<file path="src/rtl/i2c_target_rx.sv">
// I2C write-only target: receives bytes addressed to ADDR, ACKs each one.
// Define I2C_TARGET_GLITCH_FILTER_EN to add a 3-sample majority filter.
module i2c_target_rx #(
  parameter logic [6:0] ADDR = 7'h20
) (
  input  logic       clk,
  input  logic       reset,
  input  logic       i2c_scl,
  input  logic       i2c_sda_in,
  output logic       i2c_sda_oe,
  output logic [7:0] data,
  output logic       valid,
  output logic       busy
);

  typedef enum logic [2:0] {
    S_IDLE,
    S_ADDR,
    S_ADDR_ACK,
    S_DATA,
    S_DATA_ACK,
    S_IGNORE
  } state_e;

  logic scl_s1_q, scl_s2_q;
  logic sda_s1_q, sda_s2_q;
  logic scl_f, sda_f;
  logic scl_p_q, sda_p_q;

  always_ff @(posedge clk or negedge reset) begin
    if (!reset) begin
      scl_s1_q <= 1'b1;
      scl_s2_q <= 1'b1;
      sda_s1_q <= 1'b1;
      sda_s2_q <= 1'b1;
    end else begin
      scl_s1_q <= i2c_scl;
      scl_s2_q <= scl_s1_q;
      sda_s1_q <= i2c_sda_in;
      sda_s2_q <= sda_s1_q;
    end
  end

`ifdef I2C_TARGET_GLITCH_FILTER_EN
  logic [2:0] scl_h_q, sda_h_q;
  logic       scl_m_q, sda_m_q;

  always_ff @(posedge clk or negedge reset) begin
    if (!reset) begin
      scl_h_q <= 3'b111;
      sda_h_q <= 3'b111;
      scl_m_q <= 1'b1;
      sda_m_q <= 1'b1;
    end else begin
      scl_h_q <= {scl_h_q[1:0], scl_s2_q};
      sda_h_q <= {sda_h_q[1:0], sda_s2_q};
      scl_m_q <= (scl_h_q[0] & scl_h_q[1]) |
                 (scl_h_q[0] & scl_h_q[2]) |
                 (scl_h_q[1] & scl_h_q[2]);
      sda_m_q <= (sda_h_q[0] & sda_h_q[1]) |
                 (sda_h_q[0] & sda_h_q[2]) |
                 (sda_h_q[1] & sda_h_q[2]);
    end
  end

  assign scl_f = scl_m_q;
  assign sda_f = sda_m_q;
`else
  assign scl_f = scl_s2_q;
  assign sda_f = sda_s2_q;
`endif

  always_ff @(posedge clk or negedge reset) begin
    if (!reset) begin
      scl_p_q <= 1'b1;
      sda_p_q <= 1'b1;
    end else begin
      scl_p_q <= scl_f;
      sda_p_q <= sda_f;
    end
  end

  logic start, stop, scl_rise, scl_fall;

  assign start    = scl_f & scl_p_q & sda_p_q & ~sda_f;
  assign stop     = scl_f & scl_p_q & ~sda_p_q & sda_f;
  assign scl_rise = scl_f & ~scl_p_q;
  assign scl_fall = ~scl_f & scl_p_q;

  state_e     state_q;
  logic [2:0] cnt_q;
  logic [7:0] shift_q;
  logic [7:0] data_q;
  logic [7:0] byte_d;
  logic       ack_q;
  logic       oe_q;
  logic       valid_q;
  logic       busy_q;

  assign byte_d = {shift_q[6:0], sda_f};

  always_ff @(posedge clk or negedge reset) begin
    if (!reset) begin
      state_q <= S_IDLE;
      cnt_q   <= 3'd0;
      shift_q <= 8'h00;
      data_q  <= 8'h00;
      ack_q   <= 1'b0;
      oe_q    <= 1'b0;
      valid_q <= 1'b0;
      busy_q  <= 1'b0;
    end else begin
      valid_q <= 1'b0;
      if (start) begin
        state_q <= S_ADDR;
        cnt_q   <= 3'd0;
        shift_q <= 8'h00;
        ack_q   <= 1'b0;
        oe_q    <= 1'b0;
        busy_q  <= 1'b0;
      end else if (stop) begin
        state_q <= S_IDLE;
        cnt_q   <= 3'd0;
        ack_q   <= 1'b0;
        oe_q    <= 1'b0;
        busy_q  <= 1'b0;
      end else begin
        unique case (state_q)
          S_ADDR: begin
            if (scl_rise) begin
              shift_q <= byte_d;
              cnt_q   <= cnt_q + 3'd1;
              if (cnt_q == 3'd7) begin
                ack_q <= 1'b0;
                if (byte_d == {ADDR, 1'b0}) begin
                  state_q <= S_ADDR_ACK;
                  busy_q  <= 1'b1;
                end else begin
                  state_q <= S_IGNORE;
                end
              end
            end
          end
          S_DATA: begin
            if (scl_rise) begin
              shift_q <= byte_d;
              cnt_q   <= cnt_q + 3'd1;
              if (cnt_q == 3'd7) begin
                state_q <= S_DATA_ACK;
                ack_q   <= 1'b0;
              end
            end
          end
          S_ADDR_ACK, S_DATA_ACK: begin
            // first fall drives ACK, second fall ends the 9th pulse
            if (scl_fall) begin
              if (!ack_q) begin
                ack_q <= 1'b1;
                oe_q  <= 1'b1;
                if (state_q == S_DATA_ACK) begin
                  data_q  <= shift_q;
                  valid_q <= 1'b1;
                end
              end else begin
                ack_q   <= 1'b0;
                oe_q    <= 1'b0;
                cnt_q   <= 3'd0;
                state_q <= S_DATA;
              end
            end
          end
          default: begin
            oe_q <= 1'b0;
          end
        endcase
      end
    end
  end

  assign i2c_sda_oe = oe_q;
  assign data       = data_q;
  assign valid      = valid_q;
  assign busy       = busy_q;

endmodule

</file>
<file path="config.mk">
export PLATFORM = asap7
export DESIGN_NAME = i2c_target_rx
export DESIGN_NICKNAME = d
export VERILOG_FILES = /design/src/rtl/i2c_target_rx.sv
export SDC_FILE = /design/constraint.sdc
export NUM_CORES = 1
export LEC_CHECK = 0
export BUFFER_PORTS_ARGS = -buffer_cell BUFx4_ASAP7_75t_R
export CORE_MARGIN = 1.5
export CORE_UTILIZATION = 41
export CORNER = WC
export CTS_BUF_LIST = BUFx4_ASAP7_75t_R BUFx8_ASAP7_75t_R
export CTS_CLUSTER_DIAMETER = 5
export DETAILED_ROUTE_END_ITERATION = 16
export PLACE_DENSITY = 0.64
export RECOVER_POWER = 25
export SLEW_MARGIN = 20
export SYNTH_ARGS = -nofsm -noshare
export SYNTH_HDL_FRONTEND = slang
export SYNTH_SLANG_ARGS = --single-unit
export TNS_END_PERCENT = 10
</file>
<file path="constraint.sdc">
# times in ps, capacitances in fF
create_clock -name clk -period 820 [get_ports clk]
set_clock_uncertainty 15 [all_clocks]
set_input_delay 41 -clock clk [delete_from_list [all_inputs] [get_ports clk]]
set_output_delay 41 -clock clk [all_outputs]
set_load 5 [all_outputs]
</file>
# Yosys cells after proc, flatten, opt, wreduce, memory -nomap -nowiden
# Cells that the tools add are included.
[word_totals]
reg_bits = 32
in_bits = 4
out_inout_bits = 11
word_cells = 104
[classes]
add_sub_neg = 1
eq_ne = 16
muxes = 42
n_bitwise = 14
n_reduce_logical = 17
[op_table]
columns = ["op", "n"]
rows = [
  ["2-to-1 mux 3 bit", 14],
  ["2-to-1 mux 8 bit", 4],
  ["!= test 4 bit, second input constant", 6],
  ["2-to-1 mux 1 bit", 20],
  ["AND reduction 4 bit", 3],
  ["nonzero test 3 bit", 4],
  ["case mux 3 bit (3 select lines)", 1],
  ["equality test 8 x 7 -> 1 bit, second input constant", 1],
  ["!= test 4 x 1 -> 1 bit, second input constant", 2],
  ["bitwise AND 1 bit", 7],
  ["inverter 1 bit", 7],
  ["AND reduction 7 bit", 1],
  ["equality test 3 x 2 -> 1 bit, second input constant", 2],
  ["equality test 3 bit, second input constant", 2],
  ["case mux 3 bit (2 select lines)", 1],
  ["AND reduction 6 bit", 1],
  ["nonzero test 5 bit", 1],
  ["case mux 1 bit (2 select lines)", 2],
  ["nonzero test 2 bit", 2],
  ["nonzero test 4 bit", 1],
  ["OR reduction 2 bit", 2],
  ["adder 3 x 1 -> 3 bit, second input constant", 1],
  ["equality test 3 x 1 -> 1 bit, second input constant", 1],
  ["!= test 3 x 1 -> 1 bit, second input constant", 1],
  ["other kinds (3)", 3],
]

# Longest topological paths before layout
# Gate-level depths: netlist (run 1).
[logic_depth]
word_depth = 7
depth_mapped = 8
mapped_depth_nobuf = 5

# Worst setup path after synthesis (run 1)
# Ideal clock, no wire load.
[synth_path]
kind = "reg-to-reg"
start = "register state_q[1]"
end = "register state_q[1]"
setup_ps = 33.5
t_arrival_ps = 358.3
slack_ps = 413.3
stages_incl_launch_ff = 6
n_path_buf = 0
synth_period_minus_slack_ps = 406.7
cell_sequence = "DFFASRHQNx1 -> XOR2x1 -> AND4x2 -> OA31x2 -> AND3x1 -> OR2x2"
[synth_between]
elab_chain_len = 5
word_cells_on_any_way = 16
cone_classes = "10 x eq/ne; 3 x mux; 3 x reduce/logical"
[synth_lines]
columns = ["item", "line_no", "source"]
rows = [
  ["start, declared", "90", "state_e state_q;"],
  ["start signal, assigned", "104", "state_q <= S_IDLE;"],
  ["start signal, assigned", "115", "state_q <= S_ADDR;"],
  ["start signal, assigned", "122", "state_q <= S_IDLE;"],
  ["equality test 3 bit / equality test 3 x 2 -> 1 bit (equally long branches)", "128", "unique case (state_q)"],
  ["OR reduction 2 bit", "128", ""],
  ["case mux 3 bit (3 select lines)", "128", ""],
  ["2-to-1 mux 3 bit", "121", "end else if (stop) begin"],
  ["2-to-1 mux 3 bit", "114", "if (start) begin"],
]
# Several ways; a longest one is shown, not always the timed one.
# A chain may end at the register's enable or synchronous reset.

# Final worst setup path (run 1)
[layout_path]
start = "register state_q[2]"
end = "register cnt_q[1]"
[layout_between]
elab_chain_len = 5
word_cells_on_any_way = 14
cone_classes = "7 x eq/ne; 3 x mux; 4 x reduce/logical"
[layout_lines]
columns = ["item", "line_no", "source"]
rows = [
  ["equality test 3 x 2 -> 1 bit, or another cell as far along", "128", ""],
  ["OR reduction 2 bit (on tied branches)", "--", ""],
  ["case mux 3 bit (2 select lines)", "128", ""],
  ["2-to-1 mux 3 bit", "121", ""],
  ["2-to-1 mux 3 bit", "114", ""],
  ["end signal, assigned", "132", "cnt_q <= cnt_q + 3'd1;"],
  ["end signal, assigned", "147", "cnt_q <= cnt_q + 3'd1;"],
  ["end, declared", "91", "logic [2:0] cnt_q;"],
]
# Several ways; a longest one is shown, not always the timed one.

==> results.txt, run 1 <==
- Result of the run: complete, no violations
* Top-count cell post-synth: DFFASRHQNx1
- Total number of vias: 1446
- Y dimension of the die: 10.5 um
- Maxcap violations: 0
- For this run, the number of Yosys warnings is 1.
- In this run, post-CTS repair resized a total of 0 instances.
- In this run, distinct cell masters in the synthesized netlist total 30.
- Global-route wire length before repair: 627 um
- Across every metal layer, demand over resource in global routing totals 4.40%.
- Total die area: 110 um^2
- OpenSTA, run right after detailed placement, puts the worst setup slack at 342 ps.
* Critical path endpoint category: flop
- Share of synthesized area occupied by flip-flops and latches: 52.9%
* Commonest register cell after synthesis: DFFASRHQNx1
- Async S/R FF share, synth: 100%
* Clock buffers created by TritonCTS: 5
- In this run the number of H-tree levels came out at 2.
- Across the VDD grid, the largest voltage drop is 1100 uV.
- Starting Density: 42.2%
* Hold bufs inserted after CTS: 8
- Synthesis produced 155 cells.
- After the last flow step, the layout net total stands at 207.
* Largest net degree at the start of global routing: 27
- Total of buffers placed on input and output ports: 14
- Cell breakdown of the critical path: INVx1 -> OR4x1 -> AND3x1 -> OA31x2
* Most numerous cell types in the synthesized netlist: DFFASRHQNx1 (32), INVx1 (28), NAND2x1 (22), OA21x2 (12)
- For this run, design rule violations remaining after detail routing come to 0.
* Antenna-violating nets left: 0
- The final number of hold-violating endpoints was 0.
* Area of the multi-input gates: 8.54 um^2
* Area of all sequential standard cells: 12.1 um^2
- Clock sink total: 32
- CP top delay family: simple AND/OR/NAND/NOR gates
* Sum Neg Setup Slack: 0 ps
- After synthesis the cells add up to 22.9 um^2.
* Number of antenna diodes: 0
- Number of violations reported at the end of detailed-routing iteration 0: 45
- The longest clock path from root to sink contains 2 buffers.
- From synthesis to final layout, the design area changed by 20.8%.
- After legalization and detailed placement, the total HPWL measured 267 um.
* Ports placed on the boundary: 15
* Path type of the worst min-delay path: input pin to flop
- The worst path in the final design needs a cycle of 482 ps, including I/O delays and setup.
- Number of vias per cell after detailed routing: 5.63
- CTS tree: built
- Vias in the first global route: 1353
- Clock network latency to the later pin of the worst-skew pair: 77 ps
- At the end of routability-driven placement, the weighted congestion stood at 0.499.
- Share of the synthesized area in the top cell type: 52.9%
- Detailed-route wire length per cell: 1.41 um
- Largest fanout on the critical path: 19
- Crit start category: flop
* Clock root cell: BUFx4
- Horizontal die dimension: 10.5 um
- Headroom to the max-slew limit came out at 26.3%.
- Wire length reported by the detailed router: 363 um
* Max-slew violation count: 0
* Count of endpoints failing setup in the final report: 0
- Across all setup checks in the final design, the least slack found is 338 ps.
* FMAX: 2070 MHz
- Overflow left after global routing: 0
- Number of iterations in the first detailed-routing pass: 2
- For the worst setup path, the data arrival time is 515 ps.
- Pin slew with the least headroom to its limit: 236 ps
- Period utilization: 58.8%
* Share of post-route cells with drive strength above 1: 28.6%
- Leakage dissipation: 240 nW
- Setup repair after global routing left no endpoint under its margin.
- By startpoint and endpoint, the worst setup path is classified as flop to flop.
- Cell at the slowest stage of the critical path: DFFASRHQNx1
* Post-synthesis sequential element count: 32
- Critical path required time: 853 ps
* Post-Syn Area per Cell: 0.148 um^2
* Number of setup buffers added after CTS: 0
- Power density cells: 5500 mW/mm^2
- After clock tree synthesis, the clock-pin slew on the worst setup and hold paths is 28 ps.
- Standard-cell rows: 27
* Number of buffer and inverter stages on the critical path: 1
* Highest cell delay on the worst timing path: 136 ps
* Largest area contributor in the netlist: DFFASRHQNx1
- The filler cells instantiated in the layout total 291.
- In this run the standard cell core region covers 54.3 um^2.
* Largest cells by area after synthesis: DFFASRHQNx1 (53%), NAND2x1 (8.4%), INVx1 (5.3%)
placed cells by master (no fill, tap or decap):
cell / count
AND2x2: 4
AND3x1: 5
AND4x1: 2
AND4x2: 1
AND5x1: 2
AO21x1: 3
AO221x1: 1
AO22x1: 1
AO32x1: 1
AOI211x1: 1
AOI21x1: 1
BUFx2: 9
BUFx4: 18
BUFx8: 2
DFFASRHQNx1: 32
INVx1: 28
NAND2x1: 22
NOR2x1: 7
NOR3x1: 1
OA211x2: 7
OA21x2: 12
OA22x2: 1
OA31x2: 2
OAI21x1: 1
OR2x2: 1
OR3x1: 1
OR4x1: 3
TIEHIx1: 32
XOR2x1: 1
XOR2x2: 1
flip-flops by register name (all words and copies together) (netlist names), 3 cells and up:
| signal | cells |
|---|---|
| data | 8 |
| shift_q | 8 |
| cnt_q | 3 |
| state_q | 3 |
logic make-up after synthesis:
logic type                Yosys count  share of synthesized area, %
DFF                                32                          52.9
buffers and inverters              40                          9.72
other                               1                         0.191
xor gates and xnor gates            2                          1.46
AOI/OAI and AO/OA                  31                          16.1
and+or+nand+nor                    49                          19.7
worst paths after layout:
| kind | startpoint | to | slack (ps) | cells after the start |
|---|---|---|---|---|
| hold reg to reg | sda_s1_q | sda_f | 54 | 1 |
| min in group asynchronous | reset | scl_p_q | 18 | 4 |
| setup / recovery | state_q[2] | cnt_q[1] | 338 | 4 |
| hold / removal | i2c_sda_in | sda_s1_q | 12 | 3 |
| setup reg to reg | state_q[2] | cnt_q[1] | 338 | 4 |
| max in group asynchronous | reset | shift_q[7] | 636 | 5 |
power by group:
group | switching [mW] | internal, mW | leakage [nW] | total, mW
combinational | 0.0296 | 0.0309 | 151 | 0.0607
sequential | 0.0135 | 0.0520 | 74.7 | 0.0656
clock | 0.0110 | 0.0150 | 14.9 | 0.0260
total | 0.0542 | 0.0979 | 240 | 0.152
stage by stage:
stage | util [%] | total power, mW | hold slack [ps] | instances | area [um^2]
6_report | 51.0 | 0.152 | 12.1 | 257 | 27.7
5_1_grt | 51.0 | 0.158 | 8.02 | 257 | 27.7
4_1_cts | 51.1 | 0.154 | 9.69 | 257 | 27.7
3_5_place_dp | 48.4 | 0.127 | 44.6 | 242 | 26.3
3_3_place_gp | 48.4 | 0.126 | 44.6 | 242 | 26.3
2_1_floorplan | - | 0.118 | -16.8 | 186 | 24.3
tightest hold or removal path, delay by kind of cell:
family   cells  cell delay, ps
buf+inv      3              87
metal layers:
metal	vias to the layer above	wire, um	global-route usage (%)
M1	556	-	-
M2	819	144	9.81
M3	59	179	8.38
M4	12	28	1.75
M5	0	11	1.59
M6	0	0	0
M7	-	0	0
layout make-up:
| cell class | count | area share (%) |
|---|---|---|
| Tie cell | 32 | 5.05 |
| Timing Repair Buffer | 22 | 7.15 |
| Clock buffer | 7 | 3.10 |
| Inverter | 28 | 4.42 |
| Tap cell | 54 | 5.68 |
| Multi-Input combinational cell | 82 | 30.8 |
| Sequential cell | 32 | 43.8 |
Note: power is estimated with default switching activity, not from simulation.
==> run 2, diff against run 1 <==
- clock period: 820 -> 490 ps (I/O delays scaled with it)
==> run 2 against run 1 <==
Compared with the run above: sequential cell count unchanged; hold slack improved by 8.9 ps; clock power rose by 68%; maximum frequency up 13%; via count grew 1.8%.
==> results.txt, run 2 (synthesized netlist as in run 1, its figures left out) <==
- Routability cong.: 0.518 (+3.8%)
- Highest cell delay on the worst timing path: 117 ps (-19 ps)
* Cell at the slowest stage of the critical path: DFFASRHQNx1
- Largest fanout on the critical path: 7 (-12)
- Detailed-route wire length per cell: 1.41 um (-0.45%)
* Global-route wire length before repair: 624 um (-0.48%)
* Internal cell power: 0.165 mW (+69%)
- The total inserted antenna cells came to 0 (unchanged).
* Unrepaired setup endpoints after global routing: false
- The share of the cycle needed by the critical path after routing is 87.5% (+29 points).
- Flop pwr share: 41.6% (-1.5 points)
- Following the worst setup path forward leads to its endpoint at state_q[1].
- The tightest slew margin relative to the limit came to 29.4% (+3.1 points).
* Power density cells: 9180 mW/mm^2 (+67%)
- Total number of vias: 1472 (+1.8%)
- End of the worst register-to-register path: state_q[1]
* Total global routing track utilization: 4.37% (-0.026 points)
- The M3 wirelength from detailed routing is 179 um (unchanged).
* Clock power frac: 17.0% (about the same)
* Critical path required time: 527 ps (-326 ps)
- Clock tree buffer depth: 2 (unchanged)
- The height of the chip was 10.5 um (unchanged).
- Number of iterations in the first detailed-routing pass: 2 (unchanged)
* Commonest cells after routing, fill and taps aside: DFFASRHQNx1 (32), TIEHIx1 (32), INVx1 (28), NAND2x1 (22), BUFx4 (19)
* Post-CTS sizing: 0 (unchanged)
- Total die area: 110 um^2 (unchanged)
- Net Sw Frac: 35.8% (+0.21 points)
- The post-CTS setup buffer count came to 0 (unchanged).
- Relative to the synthesized area, the layout overhead comes to 22.2%.
- Clock buffers created by TritonCTS: 5 (unchanged)
- Hold Violations, Final: 0 (unchanged)
- The post-detailed-routing wire length came to 367 um (+1.1%).
- Launching point of the worst reg2reg path: state_q[1]
* Number of violations reported at the end of detailed-routing iteration 0: 43 (-4.4%)
* DRC errors left: 0 (unchanged)
- Core area: 54.3 um^2 (unchanged)
- The total M4 wirelength after detailed routing is 29 um (+3.6%).
* Starting Density: 42.2% (unchanged)
- The clock input transition at the sequential cells of the worst setup and hold paths was 29 ps (about the same).
- R2R setup slack: 61 ps (-276 ps)
* Number of buffer and inverter stages on the critical path: 0 (-1)
- The overall overflow remaining after global route came to 0 (unchanged).
- The most critical setup path has its startpoint at state_q[1].
- The number of buffers inserted by hold repair at cts came to 8 (unchanged).
- Post-layout minimum cycle time: 429 ps (-53.7 ps)
- The final setup TNS is 0 ps (unchanged).
* Share of post-route cells with drive strength above 1: 30.0% (+1.4 points)
- Standard-cell rows: 27 (unchanged)
- The flow ran to the end, and the final reports show no timing, DRC or antenna violations.
- Tightest hold margin: 20.9 ps (+8.88 ps)
- The routed via count divided by cell count came to 5.64 (+0.24%).
* Vias in the first global route: 1415 (+4.6%)
- Cell Count, Final, Fillers Out: 261 (+1.6%)
- CP top delay family: simple AND/OR/NAND/NOR gates
* Post-DP HPWL: 267 um (about the same)
- The tree is rooted in a BUFx4.
- The die span in x is 10.5 um (unchanged).
* Clock sink total: 32 (unchanged)
- Largest net degree at the start of global routing: 33 (+22%)
* Switching Power: 0.0922 mW (+70%)
* FMAX: 2330 MHz (+13%)
- The clock latency at the later pin of the worst-skew pair is 77 ps (about the same).
- Count of endpoints failing setup in the final report: 0 (unchanged)
* Arrival time at the worst endpoint: 466 ps (-50 ps)
- The maximum level of the CTS H-tree is 2 (unchanged).
* Number of cells traversed by the worst register-to-register path: 5 (+1)
- Traced cell by cell, the critical path runs through XOR2x1 -> AND4x2 -> OA31x2 -> AND3x1 -> OR2x2.
* Sum of routed wire segments on M2: 147 um (+2.1%)
* Max-slew violation count: 0 (unchanged)
- Share of total power in combinational logic: 41.4% (+1.5 points)
- The total of buffers placed on input and output ports is 14 (unchanged).
- The worst-case vdd ir drop was 1640 uV (+49%).
* Leakage dissipation: 248 nW (+3.0%)
- Crit start category: flop
- Total of fill cells in the finished design: 289 (-0.69%)
- Final #Nets: 211 (+1.9%)
- The number of nets with antenna violations after detailed routing was 0 (unchanged).
- The number of placed instances with taps included was 246 (+1.7%).
* Maxcap violations: 0 (unchanged)
- Ports placed on the boundary: 15 (unchanged)
* CTS tree: built
* Stages on the worst setup path: 5 (+1)
- Startpoint-to-endpoint class of the critical path: flop to flop
- The worst setup path is captured at a flop.
- Path type of the worst min-delay path: input pin to flop
* Pin slew with the least headroom to its limit: 226 ps (-9.79 ps)
-- run 2: cell types whose count changed in the layout (fill, tap and decap cells not counted), sizes merged --
cell  before  now
BUF       29   33
-- run 2: worst min path at each step --
stage,from,end,slack [ps],depth (start not counted)
floorplan,reset,scl_f,-33,0
global placement,i2c_sda_in,sda_s1_q,28,1
detailed placement,i2c_scl,scl_s1_q,28,1
CTS,i2c_scl,scl_s1_q,18,4
global route,i2c_scl,scl_s1_q,16,4
finish,i2c_scl,scl_s1_q,21,4
-- run 2: worst reg2reg max path: stages, from the launching register on --
cell,delay [ps]
DFFASRHQNx1,117
XOR2x1,58
AND4x2,72
OA31x2,69
AND3x1,45
OR2x2,28
-- run 2: metrics by stage --
step	total power [mW]	cell area (um^2)	setup slack [ps]	utilization (%)
2_1_floorplan	0.198	24.3	83.3	-
6_report	0.258	28.1	61.3	51.6
4_1_cts	0.259	28.1	62.6	51.6
3_5_place_dp	0.214	26.6	65.4	49.0
5_1_grt	0.267	28.1	50.9	51.6
3_3_place_gp	0.212	26.6	74.7	49.0
-- run 2: power groups by stage --
stage / Combinational [mW] / Clock, mW / Sequential, mW
5_1_grt: 0.112 / 0.0469 / 0.109
4_1_cts: 0.107 / 0.0448 / 0.107
3_5_place_dp: 0.106 / 0 / 0.109
2_1_floorplan: 0.0917 / 0 / 0.106
3_3_place_gp: 0.104 / 0 / 0.108
6_report: 0.107 / 0.0438 / 0.107
-- run 2: cell type report --
class | count | area [um^2] | share of cell area (%)
Tie cell | 32 | 1.40 | 4.99
Multi-Input combinational cell | 82 | 8.54 | 30.5
Sequential cell | 32 | 12.1 | 43.2
Tap cell | 54 | 1.57 | 5.61
Inverter | 28 | 1.22 | 4.37
Timing Repair Buffer | 26 | 2.32 | 8.26
Clock buffer | 7 | 0.860 | 3.07
-- run 2: layer usage --
metal | part of all wire, % | vias to the layer above | GRT usage [%]
M7 | 0 | - | 0
M6 | 0 | 0 | 0
M5 | 2.7 | 0 | 1.62
M4 | 7.9 | 13 | 1.72
M3 | 49 | 71 | 8.72
M2 | 40 | 824 | 9.27
M1 | - | 564 | -
==> run 3, diff against run 2 <==
- CORE_ASPECT_RATIO: unset -> 1.25
==> run 3 against run 2 <==
Compared with the run above: sequential power hardly changed; highest routed layer unchanged; hold slack better by 0.79 ps; core utilization is 0.37 points higher; count of clock-buffer cells in the layout is 1 lower; critical endpoint unchanged; global-route usage is 0.21 points lower; via count is 2.3% lower; setup slack worse by 21 ps; sequential share of layout area is 0.11 points higher; final area is 0.26% lower; largest cell class unchanged; maximum frequency is 4.8% lower.
==> results.txt, run 3 (synthesized netlist as in run 1, its figures left out) <==
* Result of the run: complete, no violations
- The largest individual stage delay along the critical path comes from the cell DFFASRHQNx1.
* Total die area: 110 um^2 (+0.25%)
* Number of violations reported at the end of detailed-routing iteration 0: 45 (+4.7%)
- The overall overflow remaining after global route was 0 (unchanged).
- Total of fill cells in the finished design: 283 (-2.1%)
* Power density cells: 8880 mW/mm^2 (-3.3%)
* Sum Neg Setup Slack: 0 ps (unchanged)
* Vias in the first global route: 1336 (-5.6%)
* Tightest hold margin: 21.7 ps (+0.793 ps)
* Max-slew violation count: 0 (unchanged)
- Horizontal die dimension: 9.69 um (-7.5%)
* Crit start category: flop
* Largest fanout on the critical path: 8 (+1)
- Count of endpoints failing setup in the final report: 0 (unchanged)
- Clock buffers created by TritonCTS: 5 (unchanged)
- Cell breakdown of the critical path: XOR2x1 -> AND4x2 -> OA31x2 -> AND3x1 -> OR2x2
- The cell depth of the worst flop-to-flop path was 5 (unchanged).
* Critical path required time: 523 ps (-4 ps)
- Total of buffers placed on input and output ports: 14 (unchanged)
* Startpoint-to-endpoint class of the critical path: flop to flop
- The logic gate share of total power came to 41.5% (about the same).
- The final number of hold-violating endpoints is 0 (unchanged).
- The post-detailed-routing wire length was 357 um (-2.7%).
* Number of H-tree levels: 2 (unchanged)
- Critical path endpoint category: flop
- The total inserted antenna cells came to 0 (unchanged).
* Clock sink total: 32 (unchanged)
- Highest cell delay on the worst timing path: 135 ps (+18 ps)
* Post-layout minimum cycle time: 450 ps (+21.4 ps)
* Detailed-route wire length per cell: 1.34 um (-4.6%)
- The routed via count divided by cell count is 5.41 (-4.1%).
* Flop pwr share: 43.8% (+2.2 points)
- Post-DP HPWL: 259 um (-3.0%)
- Clock root cell: BUFx4
- The tightest slew margin relative to the limit was 28.8% (-0.62 points).
- Net Sw Frac: 36.7% (+0.90 points)
- Unrepaired setup endpoints after global routing: false
* Clock slew at the register clock pins of the worst setup and hold paths: 30 ps (about the same)
* Largest net degree at the start of global routing: 33 (unchanged)
- The share of the cycle needed by the critical path after routing came to 91.9% (+4.4 points).
- The fraction of layout cells with a size suffix above 1 came to 29.6% (-0.34 points).
* Commonest cells after routing, fill and taps aside: DFFASRHQNx1 (32), TIEHIx1 (32), INVx1 (28), NAND2x1 (22), BUFx4 (20)
* Area delta synth->final: 21.9%
* Core area: 53.8 um^2 (-0.97%)
- The path class of the tightest hold or removal check is input pin to flop.
- The upper clock frequency limit was 2220 MHz (-4.8%).
* Post-CTS sizing: 0 (unchanged)
* Total number of vias: 1438 (-2.3%)
- The max-capacitance violation count was 0 (unchanged).
- Clock network latency to the later pin of the worst-skew pair: 77 ps (about the same)
* Number of iterations in the first detailed-routing pass: 2 (unchanged)
* Clock tree buffer depth: 2 (unchanged)
- The internal power contribution was 0.157 mW (-4.9%).
* Maximum vdd drop: 1660 uV (+1.6%)
- CTS tree: built
- Final #Nets: 210 (-0.47%)
- The global-route wire length before repair came to 595 um (-4.6%).
- The height of the chip came to 11.4 um (+8.4%).
- The leakage component of the power came to 244 nW (-1.6%).
- Clock power frac: 14.7% (-2.3 points)
- Total global routing track utilization: 4.16% (-0.21 points)
- The site row count was 30 (+11%).
- DRC errors left: 0 (unchanged)
- Starting Density: 42.7% (+0.41 points)
* Pin slew with the least headroom to its limit: 228 ps (+2.00 ps)
- Number of setup buffers added after CTS: 0 (unchanged)
- Instance count along the most critical hold path: 4 (unchanged)
- The routability-driven placement congestion ratio was 0.511 (-1.5%).
- The power dissipated by switching net loads was 0.0912 mW (-1.1%).
* Ports placed on the boundary: 15 (unchanged)
- Antenna-violating nets left: 0 (unchanged)
* Arrival time at the worst endpoint: 483 ps (+17 ps)
## run 3: power by group through the flow
stage / sequential [mW] / clock (mW) / combinational (mW)
final: 0.109 / 0.0366 / 0.103
after global routing: 0.111 / 0.0389 / 0.108
after CTS: 0.109 / 0.0373 / 0.103
after detailed placement: 0.110 / 0 / 0.102
after global placement: 0.110 / 0 / 0.101
after floorplan: 0.106 / 0 / 0.0917
## run 3: layout make-up
cell class | instances | area, um^2 | share of cell area (%)
flip-flops and latches | 32 | 12.1 | 43.4
multi-input cells | 82 | 8.54 | 30.5
repair buffers | 25 | 2.26 | 8.08
well taps | 60 | 1.75 | 6.25
tie cells | 32 | 1.40 | 5.00
inverters | 28 | 1.22 | 4.38
clock buffers | 6 | 0.612 | 2.19
clock inverters | 1 | 0.0583 | 0.208
## run 3: what timing repair did
action	in CTS	in global routing
hold endpoints to repair	34	0
setup endpoints to repair	0	0
hold buffers	8	0
## run 3: final timing paths
check,from,to,slack (ps)
hold reg to reg,sda_s1_q,sda_f,54
max in group asynchronous,reset,sda_f,325
setup / recovery,state_q[2],state_q[1],40
min in group asynchronous,reset,data[7],25
setup reg to reg,state_q[2],state_q[1],40
hold / removal,i2c_scl,scl_s1_q,22
## run 3: worst max-delay path, delay by kind of cell, from the launching register on
family                    cells  cell delay [ps]
xor gates and xnor gates      1               59
AOI/OAI and AO/OA             1               68
DFF                           1              135
and+or+nand+nor               3              142
## run 3: metal layers
layer | wire (um) | vias up | part of all wire, % | GRT usage [%]
M1 | - | 562 | - | -
M2 | 136 | 801 | 38 | 8.15
M3 | 190 | 66 | 53 | 9.08
M4 | 24 | 9 | 6.7 | 1.57
M5 | 6 | 0 | 1.7 | 1.40
M6 | 0 | 0 | 0 | 0
M7 | 0 | - | 0 | 0
## run 3: per-stage QoR
stage               instance area (um^2)  instances  power [mW]  setup WS (ps)  utilization (%)
finish                              28.0        266       0.248           39.9             52.0
global route                        28.0        266       0.257           32.9             52.0
CTS                                 28.0        266       0.250           44.9             52.0
detailed placement                  26.7        251       0.212           50.1             49.7
global placement                    26.7        251       0.211           59.2             49.7
floorplan                           24.3        186       0.198           83.3                -
